$ cat config.mk
export PLATFORM = ihp-sg13g2
export DESIGN_NAME = apb_master_ctrl
export DESIGN_NICKNAME = d
export VERILOG_FILES = /design/src/rtl/apb_master_ctrl.sv
export SDC_FILE = /design/constraint.sdc
export NUM_CORES = 1
export LEC_CHECK = 0
export ABC_AREA = 1
export BUFFER_PORTS_ARGS = -buffer_cell sg13g2_buf_2
export CAP_MARGIN = 40
export CORE_MARGIN = 20
export CORE_UTILIZATION = 54
export DETAILED_ROUTE_END_ITERATION = 8
export PLACE_DENSITY = 0.95
export SLEW_MARGIN = 20
export SYNTH_ARGS = -nofsm -noshare
export SYNTH_HDL_FRONTEND = slang
export SYNTH_SLANG_ARGS = --single-unit
$ cat constraint.sdc
create_clock -name PCLK -period 2.9 [get_ports PCLK]
set_input_delay 0.145 -clock PCLK [delete_from_list [all_inputs] [get_ports PCLK]]
set_output_delay 0.145 -clock PCLK [all_outputs]
set_load 0.01 [all_outputs]
$ cat src/rtl/apb_master_ctrl.sv
// rtl/apb_master_ctrl.sv - APB3 initiator: one valid/ready command becomes one APB transfer with a held response
//
// Ports:
//   PCLK, PRESET_n                 clock, asynchronous active-low reset
//   cmd_valid/cmd_ready            command handshake (cmd_ready decodes IDLE)
//   cmd_write, cmd_addr, cmd_wdata command fields, latched on acceptance
//   rsp_valid/rsp_ready            response handshake, rsp_valid held until rsp_ready
//   rsp_rdata, rsp_err, rsp_timeout response fields, stable while rsp_valid
//   PSEL, PENABLE, PWRITE, PADDR,
//   PWDATA, PRDATA, PREADY, PSLVERR APB3 initiator interface

module apb_master_ctrl #(
    parameter int unsigned ADDR_WIDTH     = 8,
    parameter int unsigned DATA_WIDTH     = 8,
    parameter int unsigned TIMEOUT_CYCLES = 16
) (
    input  logic                  PCLK,
    input  logic                  PRESET_n,
    input  logic                  cmd_valid,
    output logic                  cmd_ready,
    input  logic                  cmd_write,
    input  logic [ADDR_WIDTH-1:0] cmd_addr,
    input  logic [DATA_WIDTH-1:0] cmd_wdata,
    output logic                  rsp_valid,
    input  logic                  rsp_ready,
    output logic [DATA_WIDTH-1:0] rsp_rdata,
    output logic                  rsp_err,
    output logic                  rsp_timeout,
    output logic                  PSEL,
    output logic                  PENABLE,
    output logic                  PWRITE,
    output logic [ADDR_WIDTH-1:0] PADDR,
    output logic [DATA_WIDTH-1:0] PWDATA,
    input  logic [DATA_WIDTH-1:0] PRDATA,
    input  logic                  PREADY,
    input  logic                  PSLVERR
);

    // Keep the wait counter at least one bit wide when the timeout is disabled.
    localparam int unsigned CNT_W = (TIMEOUT_CYCLES > 0) ? $clog2(TIMEOUT_CYCLES + 1) : 1;
    localparam logic [CNT_W-1:0] TO_VAL = CNT_W'(TIMEOUT_CYCLES);

    typedef enum logic [1:0] {
        IDLE   = 2'd0,
        SETUP  = 2'd1,
        ACCESS = 2'd2,
        RESP   = 2'd3
    } state_t;

    state_t           state_q;
    logic [CNT_W-1:0] wait_q;
    logic [CNT_W-1:0] wait_d;

    // Value the wait counter would take on this edge; the abort fires when it
    // lands on TIMEOUT_CYCLES, so the slave gets exactly that many unready edges.
    assign wait_d    = wait_q + CNT_W'(1);
    assign cmd_ready = (state_q == IDLE);

    always_ff @(posedge PCLK or negedge PRESET_n) begin
        if (!PRESET_n) begin
            state_q     <= IDLE;
            wait_q      <= '0;
            PSEL        <= 1'b0;
            PENABLE     <= 1'b0;
            PWRITE      <= 1'b0;
            PADDR       <= '0;
            PWDATA      <= '0;
            rsp_valid   <= 1'b0;
            rsp_rdata   <= '0;
            rsp_err     <= 1'b0;
            rsp_timeout <= 1'b0;
        end else begin
            case (state_q)
                IDLE: begin
                    if (cmd_valid) begin
                        state_q <= SETUP;
                        PSEL    <= 1'b1;
                        PENABLE <= 1'b0;
                        PWRITE  <= cmd_write;
                        PADDR   <= cmd_addr;
                        PWDATA  <= cmd_write ? cmd_wdata : '0;
                    end
                end
                SETUP: begin
                    state_q <= ACCESS;
                    PENABLE <= 1'b1;
                    wait_q  <= '0;
                end
                ACCESS: begin
                    // PREADY wins over a timeout landing on the same edge.
                    if (PREADY) begin
                        state_q     <= RESP;
                        PSEL        <= 1'b0;
                        PENABLE     <= 1'b0;
                        PWRITE      <= 1'b0;
                        PADDR       <= '0;
                        PWDATA      <= '0;
                        rsp_valid   <= 1'b1;
                        rsp_rdata   <= PWRITE ? '0 : PRDATA;
                        rsp_err     <= PSLVERR;
                        rsp_timeout <= 1'b0;
                    end else if ((TIMEOUT_CYCLES != 0) && (wait_d == TO_VAL)) begin
                        state_q     <= RESP;
                        PSEL        <= 1'b0;
                        PENABLE     <= 1'b0;
                        PWRITE      <= 1'b0;
                        PADDR       <= '0;
                        PWDATA      <= '0;
                        rsp_valid   <= 1'b1;
                        rsp_rdata   <= '0;
                        rsp_err     <= 1'b1;
                        rsp_timeout <= 1'b1;
                    end else if (TIMEOUT_CYCLES != 0) begin
                        wait_q <= wait_d;
                    end
                end
                RESP: begin
                    // Response fields are left as-is so they remain readable after the handshake.
                    if (rsp_ready) begin
                        state_q   <= IDLE;
                        rsp_valid <= 1'b0;
                    end
                end
                default: state_q <= IDLE;
            endcase
        end
    end

endmodule

==> results.toml, run 1 <==
[outcome]
status = "finished clean"

[grt]
gr-max-usage-layer = "Metal2"
grt_pass1_vias = 1400
grt_pass1_wl_um = 8790
grt_util_metal3 = 0.103
grt_max_degree = 9
grtUsagemetal2 = 0.160
use_metal4 = 0.000379
overflow = 0
grt_antenna_before_repair = 0
global_route.usage.total = 0.0642

[clock_tree]
worstSkewPairLatency_ns = 0.22
cts_max_level = 3
clk_path_buf_depth = 2
cts_resized = 0
clockRootBuffer = "buf_4"
cts_tree = "done"
clkSlewWorstSetupHoldPaths_ns = 0.04
cts_num_sinks = 37
holdBufCountCts = 0
postCtsSetupBuffers = 0
numCtsBuffers = 9

[sta]
rsz0062_at_grt = "no"
timing.final.crit_share = 0.480
fin_ws_ns = 1.51
setup_tns_ns = 0
maxSlewHeadroom = 0.882
skew_ns = 0.00316
setup_violations = 0
slew_violations = 0
worstMarginPinSlew_ns = 0.296
drv_fanout = 0
max_freq_mhz = 718
period_minus_slack_ns = 1.39
hold_viol = 0

[die]
core.rowCount = 18
fp.dieW_um = 114
ios = 62
initial_core_util = 0.589
taps = 0
core_um2 = 5000
die-area_um2 = 13000
die_y_um = 114

[worst_setup_path]
arrival_ns = 1.49
path_class = "reg -> reg"
cpLargestDelayFamily = "simple AND/OR/NAND/NOR gates"
crit_slowest_cell = "dfrbpq_1"
cp_slowest_stage_delay_ns = 0.22
cp.required_ns = 3.00
crit_buf_inv = 3
worstPathMaxFanout = 8
cp-end-kind = "flip-flop"
crit_chain = "nand2_2 -> nor2b_2 -> nand3_1 -> nand2_1 -> nand2_2 -> buf_1 -> buf_1 -> buf_1 -> nand3_1 -> nand2_1"
reg2reg_depth = 10
cp_num_cells = 10
path_common_cell = "buf_1"
cp-start-kind = "flip-flop"

[synthesis]
synth_top_area_cell = "dfrbpq_1"
synth_xor_area_frac = 0
yosys-top-cells-area = "dfrbpq_1 62%, nand2_1 17%, nand3_1 8.6%, o21ai_1 3.1%, inv_1 2.2%"
syn_area_um2 = 2940
synthDistinctLibCells = 16
synth_compound_area_frac = 0.0407
ys_seq_area_frac = 0.616
synth.avg_cell_area_um2 = 16.3
ys_seq_elements = 37
yosysTopAreaCellShare = 0.616
muxShareOfSynthArea = 0
synth-simple-area-share = 0.299
synth_comb_area_leader = "simple AND/OR/NAND/NOR gates"
postSynthCellCount = 180
syn_nets = 211
yosys_warnings = 1

[detailed_routing]
drt-vias-per-instance = 5.35
drt-initial-drc-count = 83
wl_um = 5650
dr_total_vias = 1385
postRouteAntennaNets = 0
wl_per_cell_um = 21.8
drt-pass1-iter-count = 4
route.detailed.drc = 0

[cells_and_area]
final_nets = 289
drive_above_1_share = 0.286
areaGrowthSynthToFinish_pct = 24.8
antenna_cells = 0

[pwr]
leakagePower_nw = 102
ir_drop_mv = 9.46
powerDensity_nw_per_um2 = 448

[placement]
gp_congestion = 0.546
dp_slack_ns = 1.52
io_buffers = 61
place.detailed.hpwl_um = 4650

[hold_path]
hold_path_class = "in -> reg"
hold_path_depth = 3

[flow_run]
maxCapViolCount = 0
cell usage after synthesis:
cell type / count
buf_1: 4
nand3_1: 28
dfrbpq_1: 37
nand2_2: 2
nor2b_1: 1
o21ai_1: 10
nor3_1: 3
nor2_1: 7
inv_1: 12
nand2_1: 68
inv_2: 1
nor2b_2: 1
a22oi_1: 1
a21oi_1: 2
buf_4: 2
nand4_1: 1
layer usage:
metal	routed length [µm]	share of wire	vias to the layer above
Metal1	-	-	762
Metal2	2890	0.51	595
Metal3	2600	0.46	25
Metal4	126	0.022	3
Metal5	25	0.0044	-
flip-flops by register name, summed over array words and instances (netlist names):
signal,flops
rsp_timeout,1
state_q,2
rsp_valid,1
PWDATA,8
wait_q,5
PWRITE,1
PADDR,8
PSEL,1
rsp_rdata,8
rsp_err,1
PENABLE,1
kinds of logic (layout without fill, tap and decap cells):
kind of cell           Yosys count  count (layout)
DFF                             37              37
AOI/OAI and AO/OA               13              13
and+or+nand+nor                111             111
buffers and inverters           19              98
path summary, 6_finish.rpt:
path / start / endpoint / slack [ns]
worst min-delay path: cmd_wdata[6] / PWDATA[6] / 0.09
worst max-delay path: wait_q[0] / PADDR[3] / 1.51
max in group asynchronous: PRESET_n / rsp_rdata[3] / 2.07
worst max register to register: wait_q[0] / PADDR[3] / 1.51
worst min register to register: rsp_rdata[4] / rsp_rdata[4] / 0.29
min in group asynchronous: PRESET_n / PADDR[2] / 0.11
cells in the final DEF (no fill, tap or decap), drive strengths merged:
master	n
a21oi	2
a22oi	1
buf	82
dfrbpq	37
inv	16
nand2	70
nand3	28
nand4	1
nor2	7
nor2b	2
nor3	3
o21ai	10
final cells by class:
class / count / area (µm²)
timing repair buffer: 73 / 640
clock inverter: 3 / 16.3
clock buffer: 9 / 131
sequential: 37 / 1810
inverter: 13 / 72.6
fill: 238 / 1320
multi-input combinational: 124 / 1000
power breakdown:
group | switching, mW | internal, mW | total (mW)
logic | 0.237 | 0.172 | 0.408
registers | 0.0645 | 0.946 | 1.01
clock network | 0.111 | 0.117 | 0.228
per-stage QoR:
stage / std cells / hold slack [ns] / utilization / power, mW / area, µm²
after global placement: 247 / 0.274 / 0.706 / 1.42 / 3530
final: 259 / 0.0941 / 0.735 / 1.65 / 3670
after CTS: 259 / 0.0832 / 0.735 / 1.66 / 3670
after floorplan: 180 / 0.242 / - / 1.23 / 2940
after detailed placement: 247 / 0.280 / 0.706 / 1.43 / 3530
after global routing: 259 / 0.0754 / 0.735 / 1.74 / 3670
worst register-to-register path: stages (launching register included):
cell	delay, ns
dfrbpq_1	0.22
nand2_2	0.07
nor2b_2	0.09
nand3_1	0.13
nand2_1	0.08
nand2_2	0.11
buf_1	0.16
buf_1	0.16
buf_1	0.16
nand3_1	0.06
nand2_1	0.04
No activity file was read; power rests on OpenSTA's default activity.
==> run 2, diff against run 1 <==
- CORE_UTILIZATION: 54 -> 50
- PLACE_DENSITY: 0.95 -> 0.91
- clock period: 2.9 -> 1.4 ns (I/O delays scaled with it)
==> run 2 against run 1 <==
Design area increased by 0.89%. Sequential share of layout area decreased by 0.43 points. Routed wire length up 6.3%. Worst setup slack worse by 1.3 ns. Clock power is 110% higher. Register-to-register slack worse by 1.3 ns. Core utilization fell by 5.9 points. Sequential power grew 110%. Global-route usage fell by 0.16 points. Critical path type unchanged. Largest power group unchanged. Highest routed layer is now Metal4.
==> results.toml, run 2 (same netlist as run 1, synthesis figures left out) <==
[worst_setup_path]
crit_start = "wait_q[1]"
cp_slowest_stage_delay_ns = 0.21
crit_chain = "nand2_2 -> nor2b_2 -> nand3_1 -> nand2_1 -> nand2_2 -> buf_2 -> buf_1 -> o21ai_1"
worstPathMaxFanout = 8
path_class = "reg -> reg"
reg2reg_depth = 8
crit_slowest_cell = "dfrbpq_1"
timing.reg2reg.setup_slack_ns = 0.19
arrival_ns = 1.29
path_common_cell = "nand2_2"
cp-start-kind = "flip-flop"
cp-end-kind = "flip-flop"
r2r_end = "rsp_rdata[7]"
cp.required_ns = 1.48
cp-endpoint = "rsp_rdata[7]"
r2r-start = "wait_q[1]"

[die]
core_um2 = 5480
die-area_um2 = 13600
ios = 62
taps = 0
core.rowCount = 19
fp.dieW_um = 117
initial_core_util = 0.537
die_y_um = 117

[clock_tree]
numCtsBuffers = 9
worstSkewPairLatency_ns = 0.22
cts_tree = "done"
clk_path_buf_depth = 2
cts_max_level = 3
postCtsSetupBuffers = 0
cts_num_sinks = 37
clockRootBuffer = "buf_4"
clkSlewWorstSetupHoldPaths_ns = 0.04

[grt]
overflow = 0
grt_max_degree = 9
grt_pass1_vias = 1435
grt_antenna_before_repair = 0
global_route.usage.total = 0.0626
grt_pass1_wl_um = 9230

[placement]
dpl_cell_area_um2 = 3540
place.detailed.hpwl_um = 4620
gp_congestion = 0.538
io_buffers = 61

[sta]
drv_fanout = 0
rsz0062_at_grt = "no"
skew_ns = 0.00420
maxSlewHeadroom = 0.883
timing.final.crit_share = 0.862
worstMarginPinSlew_ns = 0.294
hold_viol = 0
max_freq_mhz = 829
setup_violations = 0
setup_tns_ns = 0
slew_violations = 0
period_minus_slack_ns = 1.21

[hold_path]
hold_path_class = "in -> reg"

[cells_and_area]
reg.largest.list = "PADDR x8, PWDATA x8, rsp_rdata x8"
final_common_cell = "nand2_1"
drive_above_1_share = 0.286
layout_common_cells = "68 x nand2_1, 62 x buf_2, 37 x dfrbpq_1"
final_nets = 292
antenna_cells = 0
design_area_um2 = 3710
areaGrowthSynthToFinish_pct = 25.9
nFillCells = 274

[pwr]
leakagePower_nw = 133
ir_drop_mv = 15.1
powerDensity_nw_per_um2 = 932

[outcome]
status = "finished clean"

[detailed_routing]
drt-pass1-iter-count = 4
drt-initial-drc-count = 99
wl_um = 6000
drt-vias-per-instance = 5.58
wl_per_cell_um = 22.9
dr_total_vias = 1463
postRouteAntennaNets = 0
route.detailed.drc = 0

[flow_run]
maxCapViolCount = 0
==> run 2: cell count changes in the layout (fill, tap and decap cells not counted) <==
| cell | previous run | this run |
|---|---|---|
| dlygate4sd3_1 | 0 | 1 |
| buf_2 | 61 | 62 |
| buf_1 | 12 | 13 |
==> run 2: per-layer routing <==
layer   GRT usage  vias up  routed length, µm
Metal4          0        0                167
Metal5          0        -                  0
Metal3     0.0952       35               2540
Metal1          -      774                  -
Metal2      0.164      654               3290
==> run 2: power by group <==
part	internal (mW)	switching, mW
logic	0.362	0.519
registers	1.96	0.138
clock network	0.242	0.236
total	2.56	0.892
==> run 2: repair_timing <==
| action | CTS | global route |
|---|---|---|
| gates resized for setup | 0 | 0 |
| hold endpoints to repair | 0 | 1 |
| hold buffers | 0 | 1 |
==> run 2: worst min path at each step <==
stage	start	end	slack [ns]	depth (start not counted)
floorplan	PRESET_n	PADDR[0]	0.17	0
global placement	cmd_wdata[7]	PWDATA[7]	0.24	3
detailed placement	cmd_wdata[4]	PWDATA[4]	0.24	3
CTS	cmd_wdata[4]	PWDATA[4]	0.006	3
global route	cmd_wdata[4]	PWDATA[4]	0.002	3
finish	cmd_addr[4]	PADDR[4]	0.02	3
==> run 2: area by class of cell <==
class / count / area, µm² / area share
inverter: 13 / 72.6 / 0.0196
clock buffer: 9 / 131 / 0.0353
timing repair buffer: 76 / 673 / 0.182
sequential: 37 / 1810 / 0.489
multi-input combinational: 124 / 1000 / 0.270
clock inverter: 3 / 16.3 / 0.00441
==> run 2: metrics by stage <==
stage,worst slack (ns),util,hold WS (ns),instances,power [mW]
finish,0.193,0.676,0.0164,262,3.45
global route,0.0833,0.676,0.00160,262,3.65
CTS,0.210,0.673,0.00568,261,3.48
detailed placement,0.243,0.646,0.238,249,2.99
global placement,0.305,0.646,0.238,249,2.96
floorplan,0.458,-,0.167,180,2.55
==> run 2: critical path, delay by kind of cell (launching register included) <==
kind / cells / cell delay [ns]
AO/OA/AOI/OAI: 1 / 0.13
AND/OR/NAND/NOR: 5 / 0.44
buffers and inverters: 2 / 0.30
flip-flops: 1 / 0.21
==> run 3, diff against run 2 <==
- CORE_UTILIZATION: 50 -> 36
- GPL_TIMING_DRIVEN: not set -> 0
- PLACE_DENSITY: 0.91 -> 0.73
- clock period: 1.4 -> 1.1 ns (I/O delays scaled with it)
==> run 3 against run 2 <==
The run now ends with negative setup slack unresolved. Combinational power rose by 61%. Critical path depth rose by 2. Count of clock-buffer cells in the layout did not move. Highest routed layer unchanged. Sequential share of layout area fell by 6.4 points. First-iteration DRC count fell by 46%. Clock skew barely moved. Via count rose by 7.6%. Largest cell class unchanged.
==> results.toml, run 3 (same netlist as run 1, synthesis figures left out) <==
[pwr]
power_frac_seq = 0.567
pwr-share-comb = 0.303
p_int_mw = 3.49
ir_drop_mv = 8.45
total_power_mw = 4.70
powerDensity_nw_per_um2 = 1100
switchingPower_mw = 1.21
clock_power_share = 0.131
swShare = 0.258
leakagePower_nw = 251

[flow_run]
maxCapViolCount = 0

[die]
die_y_um = 130
core_um2 = 7850
fp.dieW_um = 130
die-area_um2 = 17000
taps = 0
core.rowCount = 23
initial_core_util = 0.375
ios = 62

[cells_and_area]
nFillCells = 455
reg.largest.list = "PADDR x8, PWDATA x8, rsp_rdata x8"
final_nets = 326
drive_above_1_share = 0.304
areaGrowthSynthToFinish_pct = 45.2
layout_common_cells = "63 x nand2_1, 62 x buf_2, 34 x dfrbpq_1"
final_common_cell = "nand2_1"
antenna_cells = 0

[clock_tree]
clkSlewWorstSetupHoldPaths_ns = 0.04
cts_num_sinks = 37
worstSkewPairLatency_ns = 0.22
cts_tree = "done"
cts_max_level = 3
numCtsBuffers = 9
clockRootBuffer = "buf_4"
clk_path_buf_depth = 2

[detailed_routing]
postRouteAntennaNets = 0
wl_um = 7150
dr_total_vias = 1574
wl_per_cell_um = 24.2
wl_metal3_um = 3120
drt-initial-drc-count = 53
drt-pass1-iter-count = 4
route.detailed.drc = 0
drt-metal2-wl_um = 3890
wl_metal4_um = 146
drt-vias-per-instance = 5.32

[worst_setup_path]
crit_chain = "nand2_2 -> nor2b_2 -> nand3_1 -> nand2_1 -> nand2_2 -> buf_8 -> buf_16 -> buf_16 -> buf_16 -> o21ai_1"
path_class = "reg -> reg"
cp_slowest_stage_delay_ns = 0.19
cp-end-kind = "flip-flop"
arrival_ns = 1.19
worstPathMaxFanout = 8
cp-start-kind = "flip-flop"
path_common_cell = "buf_16"
cp.required_ns = 1.19
crit_slowest_cell = "dfrbpq_2"

[grt]
grt_antenna_before_repair = 0
global_route.usage.total = 0.0594
grt_max_degree = 9
grt_pass1_wl_um = 11100
overflow = 0
grt_pass1_vias = 1675

[placement]
gp_congestion = 0.547
place.detailed.hpwl_um = 5200
io_buffers = 61

[sta]
maxSlewHeadroom = 0.863
fin_ws_ns = -0.00164
drv_fanout = 0
skew_ns = 0.00417
worstMarginPinSlew_ns = 0.344
period_minus_slack_ns = 1.10
hold_slack_ns = 0.0118
setup_violations = 2
slew_violations = 0
timing.final.crit_share = 1.00
rsz0062_at_grt = "yes"
hold_viol = 0
max_freq_mhz = 908

[hold_path]
hold_path_class = "in -> reg"

[outcome]
status = "complete, but fails checks"
violations = "negative setup slack"
## run 3: cell types whose count changed in the layout (fill, tap and decap cells not counted)
cell           previous run  this run
dlygate4sd3_1             1        16
buf_16                    0         3
buf_8                     0         2
buf_1                    13        25
buf_4                     9        11
nand2_1                  68        63
dfrbpq_1                 37        34
nand2_2                   2         7
dfrbpq_2                  0         3
## run 3: power by group through the flow
stage | Clock [mW] | Combinational, mW | Sequential, mW
2_1_floorplan | 0 | 0.509 | 2.74
3_3_place_gp | 0 | 1.12 | 2.66
3_5_place_dp | 0 | 1.18 | 2.69
4_1_cts | 0.631 | 1.40 | 2.66
5_1_grt | 0.685 | 1.58 | 2.70
6_report | 0.614 | 1.42 | 2.67
## run 3: stage by stage
step | cells | setup TNS, ns | area [µm²] | worst slack [ns] | util
6_report | 296 | -0.00239 | 4270 | -0.00164 | 0.545
3_3_place_gp | 241 | 0 | 3500 | 0.0501 | 0.446
2_1_floorplan | 180 | 0 | 2940 | 0.158 | -
4_1_cts | 296 | 0 | 4230 | 0.00581 | 0.539
5_1_grt | 296 | -0.755 | 4270 | -0.0807 | 0.545
3_5_place_dp | 253 | -3.13 | 3580 | -0.318 | 0.457
## run 3: final timing paths
kind | endpoint | slack (ns) | from | cells after the start
hold reg to reg | PSEL | 0.29 | PSEL | 2
hold / removal | rsp_rdata[4] | 0.01 | PRDATA[4] | 3
setup / recovery | rsp_rdata[3] | -0.002 | wait_q[0] | 10
min in group asynchronous | PWDATA[7] | 0.17 | PRESET_n | 2
max in group asynchronous | rsp_rdata[5] | 0.56 | PRESET_n | 3
setup reg to reg | rsp_rdata[3] | -0.002 | wait_q[0] | 10
## run 3: metal layers
metal,GRT usage,share of wire,up-vias
Metal3,0.0920,0.44,22
Metal2,0.152,0.54,708
Metal4,0.00110,0.020,0
Metal5,0,0,-
Metal1,-,-,844
## run 3: what timing repair did
action                                 4_1_cts  5_1_grt
endpoints found under the hold margin       15        1
pin swaps                                    4        9
setup buffers                               16        4
resized for setup                           14        8
setup endpoints to repair                   29       25
hold buffers                                15        1
## run 3: worst max-delay path, delay by kind of cell, from the launching register on
kind                   cells  cell delay [ns]
buffers and inverters      4             0.31
DFF                        1             0.19
and+or+nand+nor            5             0.38
AOI/OAI and AO/OA          1             0.09
## run 3: cell type report
| class | instances | area, µm² | share of cell area |
|---|---|---|---|
| Buffer | 6 | 98.0 | 0.0229 |
| Clock buffer | 9 | 131 | 0.0306 |
| Clock inverter | 3 | 16.3 | 0.00382 |
| Inverter | 13 | 72.6 | 0.0170 |
| Multi-Input combinational cell | 124 | 1020 | 0.238 |
| Sequential cell | 37 | 1820 | 0.425 |
| Timing Repair Buffer | 104 | 1120 | 0.262 |
